### src/rtl/divsigned_seq.sv
// rtl/divsigned_seq.sv - sequential signed divider, one quotient bit per cycle
// Optional feature macro: DIVSIGNED_DBZ_EN (dbz_o port and single-cycle divide-by-zero path).
module divsigned_seq #(
  parameter int IN_SIZE_0 = 4,
  parameter int IN_SIZE_1 = 8,
  localparam int DIV_SIZE = IN_SIZE_0 + IN_SIZE_1
) (
  input  logic                clk_i,
  input  logic                rst_ni,
  input  logic                valid_i,
  output logic                ready_o,
  input  logic [DIV_SIZE-1:0] in_0_i,
  input  logic [IN_SIZE_1-1:0] in_1_i,
  output logic                valid_o,
  input  logic                ready_i,
  output logic [DIV_SIZE-1:0] quot_o,
  output logic [DIV_SIZE-1:0] rem_o
`ifdef DIVSIGNED_DBZ_EN
  ,
  output logic                dbz_o
`endif
);

  localparam int CW = $clog2(DIV_SIZE + 1);

  typedef enum logic [1:0] {IDLE, CALC, FIX, DONE} state_t;

  state_t               state, state_nxt;
  logic                 rdy;
  logic [CW-1:0]        cnt;
  logic [DIV_SIZE-1:0]  dvd;     // dividend magnitude, shifted out MSB first
  logic [DIV_SIZE-1:0]  quo;     // quotient magnitude, shifted in LSB first
  logic [DIV_SIZE-1:0]  rem;     // partial remainder magnitude
  logic [IN_SIZE_1-1:0] dvs;     // divisor magnitude
  logic                 neg_q;
  logic                 neg_r;
  logic                 zdiv;
  logic [DIV_SIZE-1:0]  quot_q;
  logic [DIV_SIZE-1:0]  rem_q;

  logic                 accept;
  logic                 in1_zero;
  logic                 skip_calc;
  logic [DIV_SIZE-1:0]  in0_mag;
  logic [IN_SIZE_1-1:0] in1_mag;
  logic [DIV_SIZE:0]    shifted;
  logic [DIV_SIZE:0]    dvs_ext;
  logic                 ge;
  logic [DIV_SIZE-1:0]  rem_nxt;
  logic [DIV_SIZE-1:0]  quo_fix;
  logic [DIV_SIZE-1:0]  rem_fix;

  // rdy is only ever set while the FSM sits in IDLE, so it alone gates acceptance
  assign accept   = rdy && valid_i;
  assign in1_zero = (in_1_i == '0);

  // Magnitudes fit unsigned in the operand width, including the most negative value
  assign in0_mag = in_0_i[DIV_SIZE-1] ? -in_0_i : in_0_i;
  assign in1_mag = in_1_i[IN_SIZE_1-1] ? -in_1_i : in_1_i;

  // One restoring step: bring in the next dividend bit and trial-subtract the divisor
  assign shifted = {rem, dvd[DIV_SIZE-1]};
  assign dvs_ext = (DIV_SIZE + 1)'(dvs);
  assign ge      = (shifted >= dvs_ext);
  assign rem_nxt = DIV_SIZE'(ge ? (shifted - dvs_ext) : shifted);

  // Sign correction: quotient by XOR of signs, remainder follows the dividend
  assign quo_fix = neg_q ? -quo : quo;
  assign rem_fix = neg_r ? -rem : rem;

`ifdef DIVSIGNED_DBZ_EN
  assign skip_calc = in1_zero;
`else
  assign skip_calc = 1'b0;
`endif

  // State register
  always_ff @(posedge clk_i) begin
    if (!rst_ni) begin
      state <= IDLE;
    end else begin
      state <= state_nxt;
    end
  end

  // Next-state logic
  always_comb begin
    state_nxt = state;
    case (state)
      IDLE: begin
        if (accept) begin
          state_nxt = skip_calc ? DONE : CALC;
        end
      end
      CALC: begin
        if (cnt == CW'(1)) begin
          state_nxt = FIX;
        end
      end
      FIX: begin
        state_nxt = DONE;
      end
      DONE: begin
        if (ready_i) begin
          state_nxt = IDLE;
        end
      end
      default: state_nxt = IDLE;
    endcase
  end

  // Datapath: operand capture, iteration, sign fix-up and result registers
  always_ff @(posedge clk_i) begin
    if (!rst_ni) begin
      rdy    <= 1'b0;
      cnt    <= '0;
      dvd    <= '0;
      quo    <= '0;
      rem    <= '0;
      dvs    <= '0;
      neg_q  <= 1'b0;
      neg_r  <= 1'b0;
      zdiv   <= 1'b0;
      quot_q <= '0;
      rem_q  <= '0;
    end else begin
      rdy <= (state_nxt == IDLE);
      case (state)
        IDLE: begin
          if (accept) begin
            dvd   <= in0_mag;
            dvs   <= in1_mag;
            rem   <= '0;
            quo   <= '0;
            cnt   <= CW'(DIV_SIZE);
            neg_r <= in_0_i[DIV_SIZE-1];
            neg_q <= in_0_i[DIV_SIZE-1] ^ in_1_i[IN_SIZE_1-1];
            zdiv  <= in1_zero;
`ifdef DIVSIGNED_DBZ_EN
            if (in1_zero) begin
              quot_q <= '1;
              rem_q  <= in_0_i;
            end
`endif
          end
        end
        CALC: begin
          dvd <= {dvd[DIV_SIZE-2:0], 1'b0};
          quo <= {quo[DIV_SIZE-2:0], ge};
          rem <= rem_nxt;
          cnt <= cnt - CW'(1);
        end
        FIX: begin
          // A zero divisor leaves the dividend magnitude in rem, so only the quotient is forced
          quot_q <= zdiv ? '1 : quo_fix;
          rem_q  <= rem_fix;
        end
        default: ;
      endcase
    end
  end

`ifdef DIVSIGNED_DBZ_EN
  logic dbz_q;

  // Divide-by-zero flag, set on the shortcut path and cleared by every normal result
  always_ff @(posedge clk_i) begin
    if (!rst_ni) begin
      dbz_q <= 1'b0;
    end else if (state == IDLE && accept && in1_zero) begin
      dbz_q <= 1'b1;
    end else if (state == FIX) begin
      dbz_q <= 1'b0;
    end
  end

  assign dbz_o = dbz_q;
`endif

  assign ready_o = rdy;
  assign valid_o = (state == DONE);
  assign quot_o  = quot_q;
  assign rem_o   = rem_q;

endmodule

### config.mk
export PLATFORM = ihp-sg13g2
export DESIGN_NAME = divsigned_seq
export DESIGN_NICKNAME = d
export VERILOG_FILES = /design/src/rtl/divsigned_seq.sv
export SDC_FILE = /design/constraint.sdc
export NUM_CORES = 1
export LEC_CHECK = 0
export BUFFER_PORTS_ARGS = -buffer_cell sg13g2_buf_2
export CORE_UTILIZATION = 60
export DETAILED_ROUTE_END_ITERATION = 6
export GPL_TIMING_DRIVEN = 1
export PLACE_DENSITY = 0.83
export SYNTH_ARGS = -nofsm -noshare
export SYNTH_HDL_FRONTEND = slang
export SYNTH_SLANG_ARGS = --single-unit
export TNS_END_PERCENT = 20
### constraint.sdc
create_clock -name clk_i -period 2.6 [get_ports clk_i]
set_clock_uncertainty 0.05 [all_clocks]
set_input_delay 0 -clock clk_i [delete_from_list [all_inputs] [get_ports clk_i]]
set_output_delay 0 -clock clk_i [all_outputs]
set_load 0.02 [all_outputs]
### Word-level counts from Yosys, hierarchy flattened

Cells that the tools add are included.

* multiplexer cells: 17
* $lt $le $gt $ge: 1
* bitwise gates (word level): 1
* $add $sub $neg: 6
* eq/ne operators: 5
* reduce and logical (&&, ||, !) cells: 7

Operators by type and width (number)
* 2-to-1 mux 12 bit: 7
* one-hot mux 12 bit (2 select lines): 3
* negator 12 bit: 3
* greater-or-equal comparator 13 x 8 -> 1 bit: 1
* subtractor 12 x 8 -> 12 bit: 1
* logical NOT 8 bit: 1
* 2-to-1 mux 8 bit: 1
* negator 8 bit: 1
* one-hot mux 2 bit (4 select lines): 1
* one-hot mux 4 bit (2 select lines): 1
* 2-to-1 mux 2 bit: 3
* equality test 2 bit, second input constant: 2
* equality test 4 x 1 -> 1 bit, second input constant: 1
* logical NOT 2 bit: 2
* 2-to-1 mux 4 bit: 1
* AND reduction 2 bit: 2
* subtractor 4 x 1 -> 4 bit, second input constant: 1
* equality test 2 x 1 -> 1 bit, second input constant: 1
* != test 2 bit, second input constant: 1
* nonzero test 2 bit: 1
* logical AND 1 bit: 1
* XOR 1 bit: 1

* output and inout port bits: 26
* register bits: 78
* word-level logic and storage cells: 49
* bits of input ports: 24

### Longest topological paths before layout

Gate-level depths: netlist of the first run.

* depth in word-level cells: 4
* depth in mapped cells: 10
* depth with buffers taken out: 7

### Worst setup path after synthesis of the first run

OpenSTA, ideal clock, no wires.

* path type: register to register
* start: register rem[3]
* end: register rem[5]
* buffers on the path: 2
* required time: 2.424 ns
* data arrival time: 1.173 ns
* clock period less this slack: 1.349 ns
* cell stages (with the launch flop): 10
* library setup time: 0.126 ns
* path slack: 1.251 ns
* path through: dfrbpq_1 buf_4 nor2b_1 or2_1 nor4_2 a21o_1 buf_2 a22oi_1 xnor2_1 o21ai_1

* word-level cells in the longest chain between the ends: 3
* elaborated cells on any way between the ends: 4
* those cells by class: add/sub (1); order compare (1); mux (2)

RTL lines
* start: declaration: line 33 `logic [DIV_SIZE-1:0] rem;`
* start signal: assignment: line 150 `rem <= rem_nxt;`
* subtractor 12 x 8 -> 12 bit / greater-or-equal comparator 13 x 8 -> 1 bit (equally long branches): line 65, 64
* 2-to-1 mux 12 bit (*): line 65 `assign rem_nxt = DIV_SIZE'(ge ? (shifted - dvs_ext) : shifted);`
* one-hot mux 12 bit (2 select lines) (*): line 128 `case (state)`

Mark *: on every way between the ends. The rest lies on a longest branch, timed or not.
A chain may end at the register's enable or synchronous reset.

### Worst setup path in the final report of the first run

* start: input in_0_i[0]
* end: register dvd[10]

* word-level cells in the longest chain between the ends: 4

RTL lines
* start: declaration: line 12 `input logic [DIV_SIZE-1:0] in_0_i,`
* negator 12 bit: line 58 `assign in0_mag = in_0_i[DIV_SIZE-1] ? -in_0_i : in_0_i;`
* 2-to-1 mux 12 bit: line 58
* 2-to-1 mux 12 bit: line 130 `if (accept) begin`
* one-hot mux 12 bit (2 select lines): line 128
* end signal: assignment: line 131 `dvd <= in0_mag;`
* end signal: assignment: line 148 `dvd <= {dvd[DIV_SIZE-2:0], 1'b0};`
* end: declaration: line 31 `logic [DIV_SIZE-1:0] dvd;`

No other way between the ends. The select of a mux whose other input is x is not followed.

==> metrics.cfg, run 1 <==
[pwr]
p_sw_share_pct = 19.20
p_int_uw = 2332
p_clk_share_pct = 26.7
combPwrFrac_pct = 13.4
leakagePower_uw = 0.2598
ir_drop_v = 0.004321
power.net_switching_uw = 554.0
cellPowerDensity_nw_per_um2 = 287.0
seq_power_share_pct = 60.0

[sta]
timing.fmax_ghz = 0.5622
finalSetupViolCount = 0
finalCriticalPeriod_ps = 1779
setup_tns_ps = 0
maxSlewViolCount = 0
worstMarginPinSlew_ps = 479.9
drv_fanout = 1
relSlewSlack_pct = 80.86
final_hold_viol_count = 0
finalCritPeriodShare_pct = 68.41
rsz0062_at_grt = no

[die]
initial_utilization_pct = 62.66
core_sq_um = 13280
die_area_sq_um = 23340
io_pins = 50
rows = 30
taps = 0
die_y_um = 152.8
die_w_um = 152.8

[critical_path]
max_stage_delay_ps = 420
cp_common_cell = dlygate4sd3_1
critPathLaunchType = primary input
r2r_cells = 6
critPathKind = primary input to register
worst-endpoint-required_ps = 2760
endpoint_kind = register
cp_cell_sequence = dlygate4sd3_1 -> buf_2 -> or4_1 -> nor4_1 -> nand2b_1 -> o21ai_1 -> xnor2_1 -> nand2_1 -> dlygate4sd3_1 -> a21oi_1
critPathBufInv = 3
cp_top_family = buffers and inverters
crit_cells = 10
cp_max_fo = 4
arrival_ps = 1940
critPathSlowestCell = dlygate4sd3_1

[routing]
dr_wl_metal3_um = 5972
viasPerCell = 5.731
metal2_length_um = 8114
antenna_left = 0
routedWlPerCell_um = 20.36
post-route-drc-count = 0
routed_wl_um = 14540
vias = 4092
metal4_length_um = 451
first_pass_iters = 5
first_iter_violations = 302

[place]
port_buffers = 49
hpwl_um = 10720
gp_congestion = 0.5107
dp_cells = 664

[global_route]
grt_use_metal4_pct = 0
grt_pass1_vias = 4096
grt_pass1_wl_um = 24710
busiest_layer = Metal2
grt.total_usage_pct = 8.853
overflow = 0
grt_max_degree = 17
grt_antenna_before_repair = 0
grt_util_metal2_pct = 24.20
grt_use_metal3_pct = 12.64

[clocking]
post-cts-setup-buffer-count = 0
cts-root-to-sink-buffers = 2
cts_buffers = 17
cts-root-buf = buf_4
clk_latency_ps = 340
clkTransAtPathRegs_ps = 30
htree_levels = 4
cts_sinks = 78
tritoncts = done

[layout]
n_antenna_cell = 0
instances_no_fill = 714
nets = 738
drive_above_1_share_pct = 10.64
layout_common_cells = dfrbpq_1 (78), tiehi (78), nor2_1 (57)
syn_to_final_growth_pct = 20.82

[yosys]
synthDistinctLibCells = 36
synthCells = 552
post_synth.cell_area_avg_sq_um = 15.08
synth-seq-area-share_pct = 45.92
ys_seq_elements = 78
ys_warn_count = 1
syn-cell-area_sq_um = 8323

[outcome]
run_status = finished with violations
violations = fanout limit

[run]
maxCapViolations = 0

[hold_path]
min_path_type = primary input to register
hold_depth = 5

-- logic make-up (layout without fill, tap and decap cells) --
logic type | after synthesis | in the layout | synth area share [%]
and+or+nand+nor | 230 | 230 | 23.87
AOI/OAI and AO/OA | 122 | 122 | 14.40
DFF | 78 | 78 | 45.92
buffers and inverters | 70 | 155 | 6.694
xor gates and xnor gates | 48 | 48 | 8.372
muxes | 3 | 3 | 0.6541
other | 1 | 78 | 0.08721
-- power by group through the flow --
stage / Combinational, uW / Clock (uW) / Sequential (uW)
after global placement: 334 / 0 / 1740
after CTS: 377 / 783 / 1730
after global routing: 428 / 833 / 1730
after floorplan: 287 / 0 / 1730
after detailed placement: 345 / 0 / 1750
final: 385 / 770 / 1730
-- path summary, 6_finish.rpt --
check	from	endpoint	slack [ps]
max	in_0_i[0]	dvd[10]	820
min	valid_i	neg_q	7
max reg2reg	ready_o	dvs[7]	970
min reg2reg	dvd[0]	dvd[1]	250
-- repair_timing --
action                                 CTS  global route
hold buffers                            31             0
endpoints found under the hold margin   37             0
resized for setup                        0             0
-- final cells by class --
| class | count | area (sq um) |
|---|---|---|
| Fill cell | 595 | 3226 |
| Clock inverter | 2 | 10.89 |
| Clock buffer | 17 | 391.9 |
| Multi-Input combinational cell | 403 | 3937 |
| Sequential cell | 78 | 3821 |
| Inverter | 24 | 145.2 |
| Tie cell | 78 | 566.1 |
| Timing Repair Buffer | 112 | 1183 |
-- worst register-to-register path, stage delays in order (launching register included) --
cell and delay [ps]:
dfrbpq_1 190, nand2_1 70, nor3_1 390, buf_1 250, nand3_1 100, dlygate4sd3_1 390, a21oi_1 80
-- cell usage after synthesis (all sizes together) --
library cell,instances,share of area (%)
a22oi,26,3.4
nor2b,12,1.3
xnor2,38,6.6
nand3,11,1.2
nor4,11,1.8
or3,3,0.46
tiehi,1,0.087
nand3b,1,0.15
nand2,56,4.9
a21o,5,0.76
dfrbpq,78,46
nand4,3,0.39
buf,46,4.9
or2,11,1.2
o21ai,48,5.2
and2,4,0.44
nand2b,24,2.7
xor2,10,1.7
nor3,32,3.5
mux2,3,0.65
a21oi,39,4.3
a221oi,4,0.70
or4,4,0.70
inv,24,1.7
nor2,58,5.1
-- metrics by stage --
stage / cell area (sq um) / util, % / setup slack [ps] / hold WS (ps) / power (uW)
finish: 10060 / 75.71 / 821.3 / 7.240 / 2886
floorplan: 8881 / - / 1251 / 55.76 / 2019
CTS: 10060 / 75.71 / 924.7 / 0.2652 / 2889
global placement: 9146 / 68.87 / 1164 / 138.0 / 2078
global route: 10060 / 75.71 / 695.0 / 13.93 / 2995
detailed placement: 9146 / 68.87 / 1095 / 147.2 / 2092
-- flip-flops by register name, summed over array words and instances (netlist names), 2 cells and up --
signal and flops:
dvs 8, state 2, quot_o 12, rem 12, cnt 4, quo 12
dvd 12, rem_o 12
-- routing by layer --
metal / up-vias / share of wire, %
Metal1: 2168 / -
Metal5: - / 0
Metal4: 0 / 3.1
Metal3: 110 / 41
Metal2: 1814 / 56
(Power assumes the default switching activity.)
==> run 2: changes to the inputs <==
--- a/config.mk
+++ b/config.mk
@@ -6,10 +6,10 @@
 export NUM_CORES = 1
 export LEC_CHECK = 0
 export BUFFER_PORTS_ARGS = -buffer_cell sg13g2_buf_2
-export CORE_UTILIZATION = 60
+export CORE_UTILIZATION = 54
 export DETAILED_ROUTE_END_ITERATION = 6
 export GPL_TIMING_DRIVEN = 1
-export PLACE_DENSITY = 0.83
+export PLACE_DENSITY = 0.79
 export SYNTH_ARGS = -nofsm -noshare
 export SYNTH_HDL_FRONTEND = slang
 export SYNTH_SLANG_ARGS = --single-unit
==> constraint.sdc (replaced) <==
create_clock -name clk_i -period 1.5 [get_ports clk_i]
set_clock_uncertainty 0.05 [all_clocks]
set_input_delay 0 -clock clk_i [delete_from_list [all_inputs] [get_ports clk_i]]
set_output_delay 0 -clock clk_i [all_outputs]
set_load 0.02 [all_outputs]
==> run 2 against run 1 <==
Compared with the run above: the flow still finishes with violations (fanout limit); final cell count grew 2.5%; flip-flop and latch count is the same; setup slack lost 770 ps; non-clock buffer count grew 18; core utilization shrank 7.4 points; hold slack gained 190 ps; combinational power grew 86%; critical path depth shrank 3; first-iteration DRC count grew 14%; die area grew 8.5%; critical path type is now register to register.
==> metrics.cfg, run 2 (synthesis results as in run 1) <==
[outcome]
run_status = finished with violations
violations = fanout limit

[clocking]
htree_levels = 4
clk_latency_ps = 330
cts-root-buf = buf_4
tritoncts = done
cts_buffers = 17
cts-root-to-sink-buffers = 2
cts_sinks = 78
clkTransAtPathRegs_ps = 30

[routing]
top_layer_used = Metal4
metal2_length_um = 8267
post-route-drc-count = 0
antenna_left = 0
first_pass_iters = 5
routedWlPerCell_um = 20.83
first_iter_violations = 344
routed_wl_um = 15250
viasPerCell = 5.719
vias = 4186
dr_wl_metal3_um = 6302
metal4_length_um = 675

[die]
initial_utilization_pct = 55.56
die_area_sq_um = 25330
core_sq_um = 14980
die_y_um = 159.1
taps = 0
die_w_um = 159.1
io_pins = 50
rows = 32

[run]
maxCapViolations = 0

[critical_path]
arrival_ps = 1600
critPathLaunchType = register
critPathKind = register to register
cp_max_fo = 7
endpoint_kind = register
worst-endpoint-required_ps = 1650

[layout]
nets = 756
instances_no_fill = 732
n_antenna_cell = 0
drive_above_1_share_pct = 12.43
layout_common_cells = tiehi (78), dfrbpq_1 (74), nor2_1 (57)
syn_to_final_growth_pct = 22.98
layout_commonest_cell = tiehi
final_area_sq_um = 10240
nFillCells = 747

[sta]
drv_fanout = 1
final_hold_viol_count = 0
timing.fmax_ghz = 0.6896
maxSlewViolCount = 0
finalCriticalPeriod_ps = 1450
finalCritPeriodShare_pct = 96.67
relSlewSlack_pct = 85.06
finalSetupViolCount = 0
worstMarginPinSlew_ps = 374.6
rsz0062_at_grt = yes

[pwr]
leakagePower_uw = 0.3498
ir_drop_v = 0.007663
cellPowerDensity_nw_per_um2 = 493.0

[global_route]
overflow = 0
grt_pass1_vias = 4154
grt_max_degree = 17
grt_antenna_before_repair = 0
grt_pass1_wl_um = 25020
grt.total_usage_pct = 8.203

[place]
dpl_cell_area_sq_um = 9281
dp_cells = 682
hpwl_um = 11560
port_buffers = 49
gp_congestion = 0.5199

[hold_path]
min_path_type = primary input to register

-- run 2: layout make-up --
type / instances / area, sq um / share of cell area, %
multi-input combinational: 403 / 3983 / 38.91
sequential: 78 / 3828 / 37.40
timing repair buffer: 130 / 1310 / 12.80
tie: 78 / 566.1 / 5.531
clock buffer: 17 / 391.9 / 3.829
inverter: 24 / 145.2 / 1.418
clock inverter: 2 / 10.89 / 0.1064
-- run 2: final timing paths --
kind	from	end	slack, ps	cells after the start
setup reg to reg	rem[6]	rem[3]	50	7
setup / recovery	rem[6]	rem[3]	50	7
hold / removal	rst_ni	quot_o[11]	200	4
hold reg to reg	rem_o[11]	rem_o[11]	250	2
-- run 2: power breakdown --
part | switching, uW | total, uW | internal (uW)
Combinational | 395 | 715 | 320
Sequential | 56.1 | 2990 | 2940
Clock | 529 | 1340 | 807
-- run 2: stage by stage --
stage                     hold WS, ps  setup slack [ps]  setup TNS (ps)  utilization, %  power (uW)
after floorplan                 55.76             151.3               0               -        3500
after detailed placement        159.0             44.33               0           61.95        3657
after global routing            173.6            -29.39          -93.27           68.33        5252
after global placement          158.1             136.4               0           61.95        3629
final                           200.1             49.91               0           68.33        5046
after CTS                       177.7             29.79               0           67.91        5060
-- run 2: critical path, stage by stage (launching register included) --
cell and delay, ps:
dfrbpq_1 280, inv_1 140, a221oi_1 250, nor3_2 90, a21o_1 190, a22oi_1 140
xnor2_1 90, o21ai_1 90
-- run 2: metal layers --
metal	track usage, %	vias to the layer above
Metal1	-	2201
Metal2	21.82	1855
Metal3	11.90	130
Metal4	0.3375	0
Metal5	0	-
-- run 2: what timing repair did --
item | CTS | global route
endpoints found under the hold margin | 40 | 0
hold buffers | 30 | 0
resized for setup | 0 | 13
setup endpoints to repair | 0 | 16
setup buffers | 0 | 1
==> run 3: changes to the inputs <==
==> constraint.sdc (replaced) <==
create_clock -name clk_i -period 1.5 [get_ports clk_i]
set_clock_uncertainty 0.05 [all_clocks]
set_input_delay 0.075 -clock clk_i [delete_from_list [all_inputs] [get_ports clk_i]]
set_output_delay 0.075 -clock clk_i [all_outputs]
set_load 0.02 [all_outputs]
==> run 3 against run 2 <==
Compared with the run above: the flow still finishes with violations (fanout limit); sequential power hardly changed; final cell count is 1.6% lower; critical path depth is 1 higher; highest routed layer is now Metal5; non-clock buffer count is 12 lower; global-route usage is 0.20 points higher.
==> metrics.cfg, run 3 (synthesis results as in run 1) <==
[global_route]
grt_antenna_before_repair = 0
overflow = 0
grt_pass1_vias = 4139
grt_pass1_wl_um = 25400
grt.total_usage_pct = 8.403
grt_max_degree = 17

[critical_path]
endpoint_kind = register
cp_common_cell = o21ai_1
cp_cell_sequence = nor2b_1 -> o21ai_1 -> nor4_2 -> a21oi_2 -> buf_1 -> nor3_2 -> a21oi_1 -> o21ai_1
max_stage_delay_ps = 240
cp_max_fo = 6
worst-endpoint-required_ps = 1660
critPathSlowestCell = dfrbpq_1
critPathLaunchType = register
arrival_ps = 1580
critPathKind = register to register

[sta]
setup_tns_ps = 0
drv_fanout = 1
finalSetupViolCount = 0
timing.fmax_ghz = 0.7008
final_hold_viol_count = 0
finalCriticalPeriod_ps = 1427
worstMarginPinSlew_ps = 331.8
rsz0062_at_grt = yes
finalCritPeriodShare_pct = 95.14
maxSlewViolCount = 0
holdWs_ps = 26.90
relSlewSlack_pct = 86.77

[outcome]
violations = fanout limit
run_status = finished with violations

[layout]
nFillCells = 739
syn_to_final_growth_pct = 20.49
final_area_sq_um = 10030
n_antenna_cell = 0
layout_commonest_cell = tiehi
drive_above_1_share_pct = 12.36
nets = 744
layout_common_cells = tiehi (78), dfrbpq_1 (75), nand2_1 (56), nor2_1 (56), buf_2 (52)
post-route-util_pct = 66.95

[place]
dpl_cell_area_sq_um = 9282
port_buffers = 49
gp_congestion = 0.5235
hpwl_um = 11570

[run]
maxCapViolations = 0

[pwr]
ir_drop_v = 0.006575
cellPowerDensity_nw_per_um2 = 502.0
leakagePower_uw = 0.3657

[clocking]
clk_latency_ps = 340
cts-root-buf = buf_4
cts_sinks = 78
tritoncts = done
cts-root-to-sink-buffers = 2
cts_buffers = 17
htree_levels = 4
clkTransAtPathRegs_ps = 30

[routing]
first_pass_iters = 4
post-route-drc-count = 0
routedWlPerCell_um = 21.11
vias = 4062
routed_wl_um = 15200
antenna_left = 0
viasPerCell = 5.642
first_iter_violations = 249

[die]
die_w_um = 159.1
die_area_sq_um = 25330
io_pins = 50
initial_utilization_pct = 55.56
die_y_um = 159.1
rows = 32
taps = 0
core_sq_um = 14980

[hold_path]
min_path_type = primary input to register

==> run 3: changes by cell type in the layout (fill, tap and decap cells not counted), sizes merged <==
cell         delta
buf             -1
dlygate4sd3    -11
==> run 3: metal layers <==
| metal | wire length [um] | global-route usage, % | vias up | share of wire, % |
|---|---|---|---|---|
| Metal2 | 8349 | 22.58 | 1774 | 55 |
| Metal3 | 6356 | 12.20 | 103 | 42 |
| Metal4 | 484 | 0.1066 | 2 | 3.2 |
| Metal1 | - | - | 2183 | - |
| Metal5 | 6 | 0 | - | 0.039 |
==> run 3: final timing paths <==
check / slack (ps) / start / endpoint / depth (start not counted)
worst min register to register: 250 / dvd[9] / dvd[9] / 2
worst min-delay path: 30 / in_0_i[1] / dvd[1] / 4
worst max-delay path: 70 / dvs[7] / rem[10] / 8
worst max register to register: 70 / dvs[7] / rem[10] / 8
==> run 3: per-stage QoR <==
step | total power [uW] | instances | worst slack (ps)
global route | 5243 | 720 | -17.71
detailed placement | 3656 | 681 | 1.710
CTS | 5050 | 719 | 68.30
floorplan | 3500 | 629 | 151.3
global placement | 3633 | 681 | 121.7
finish | 5034 | 720 | 72.96
==> run 3: final cells by class <==
| type | count | area (sq um) | share of cell area (%) |
|---|---|---|---|
| clock buffer | 17 | 391.9 | 3.908 |
| clock inverter | 2 | 10.89 | 0.1086 |
| inverter | 24 | 147.0 | 1.466 |
| multi-input combinational | 403 | 3955 | 39.44 |
| sequential | 78 | 3827 | 38.16 |
| tie | 78 | 566.1 | 5.645 |
| timing repair buffer | 118 | 1130 | 11.27 |
==> run 3: timing repair <==
| item | 4_1_cts | 5_1_grt |
|---|---|---|
| hold buffers | 19 | 0 |
| setup endpoints to repair | 1 | 9 |
| gates cloned | 0 | 0 |
| setup buffers | 0 | 1 |
| pin swaps | 0 | 2 |
| endpoints found under the hold margin | 26 | 0 |
| resized for setup | 1 | 8 |
==> run 3: worst max-delay path, delay by kind of cell (launching register included) <==
family | cells | cell delay [ps]
AO/OA/AOI/OAI | 4 | 460
AND/OR/NAND/NOR | 3 | 420
flip-flops | 1 | 240
buffers and inverters | 1 | 130
==> run 3: power breakdown <==
part           internal (uW)  switching [uW]
sequential              2940            56.7
clock                    807             546
combinational            298             387
total                   4040             990
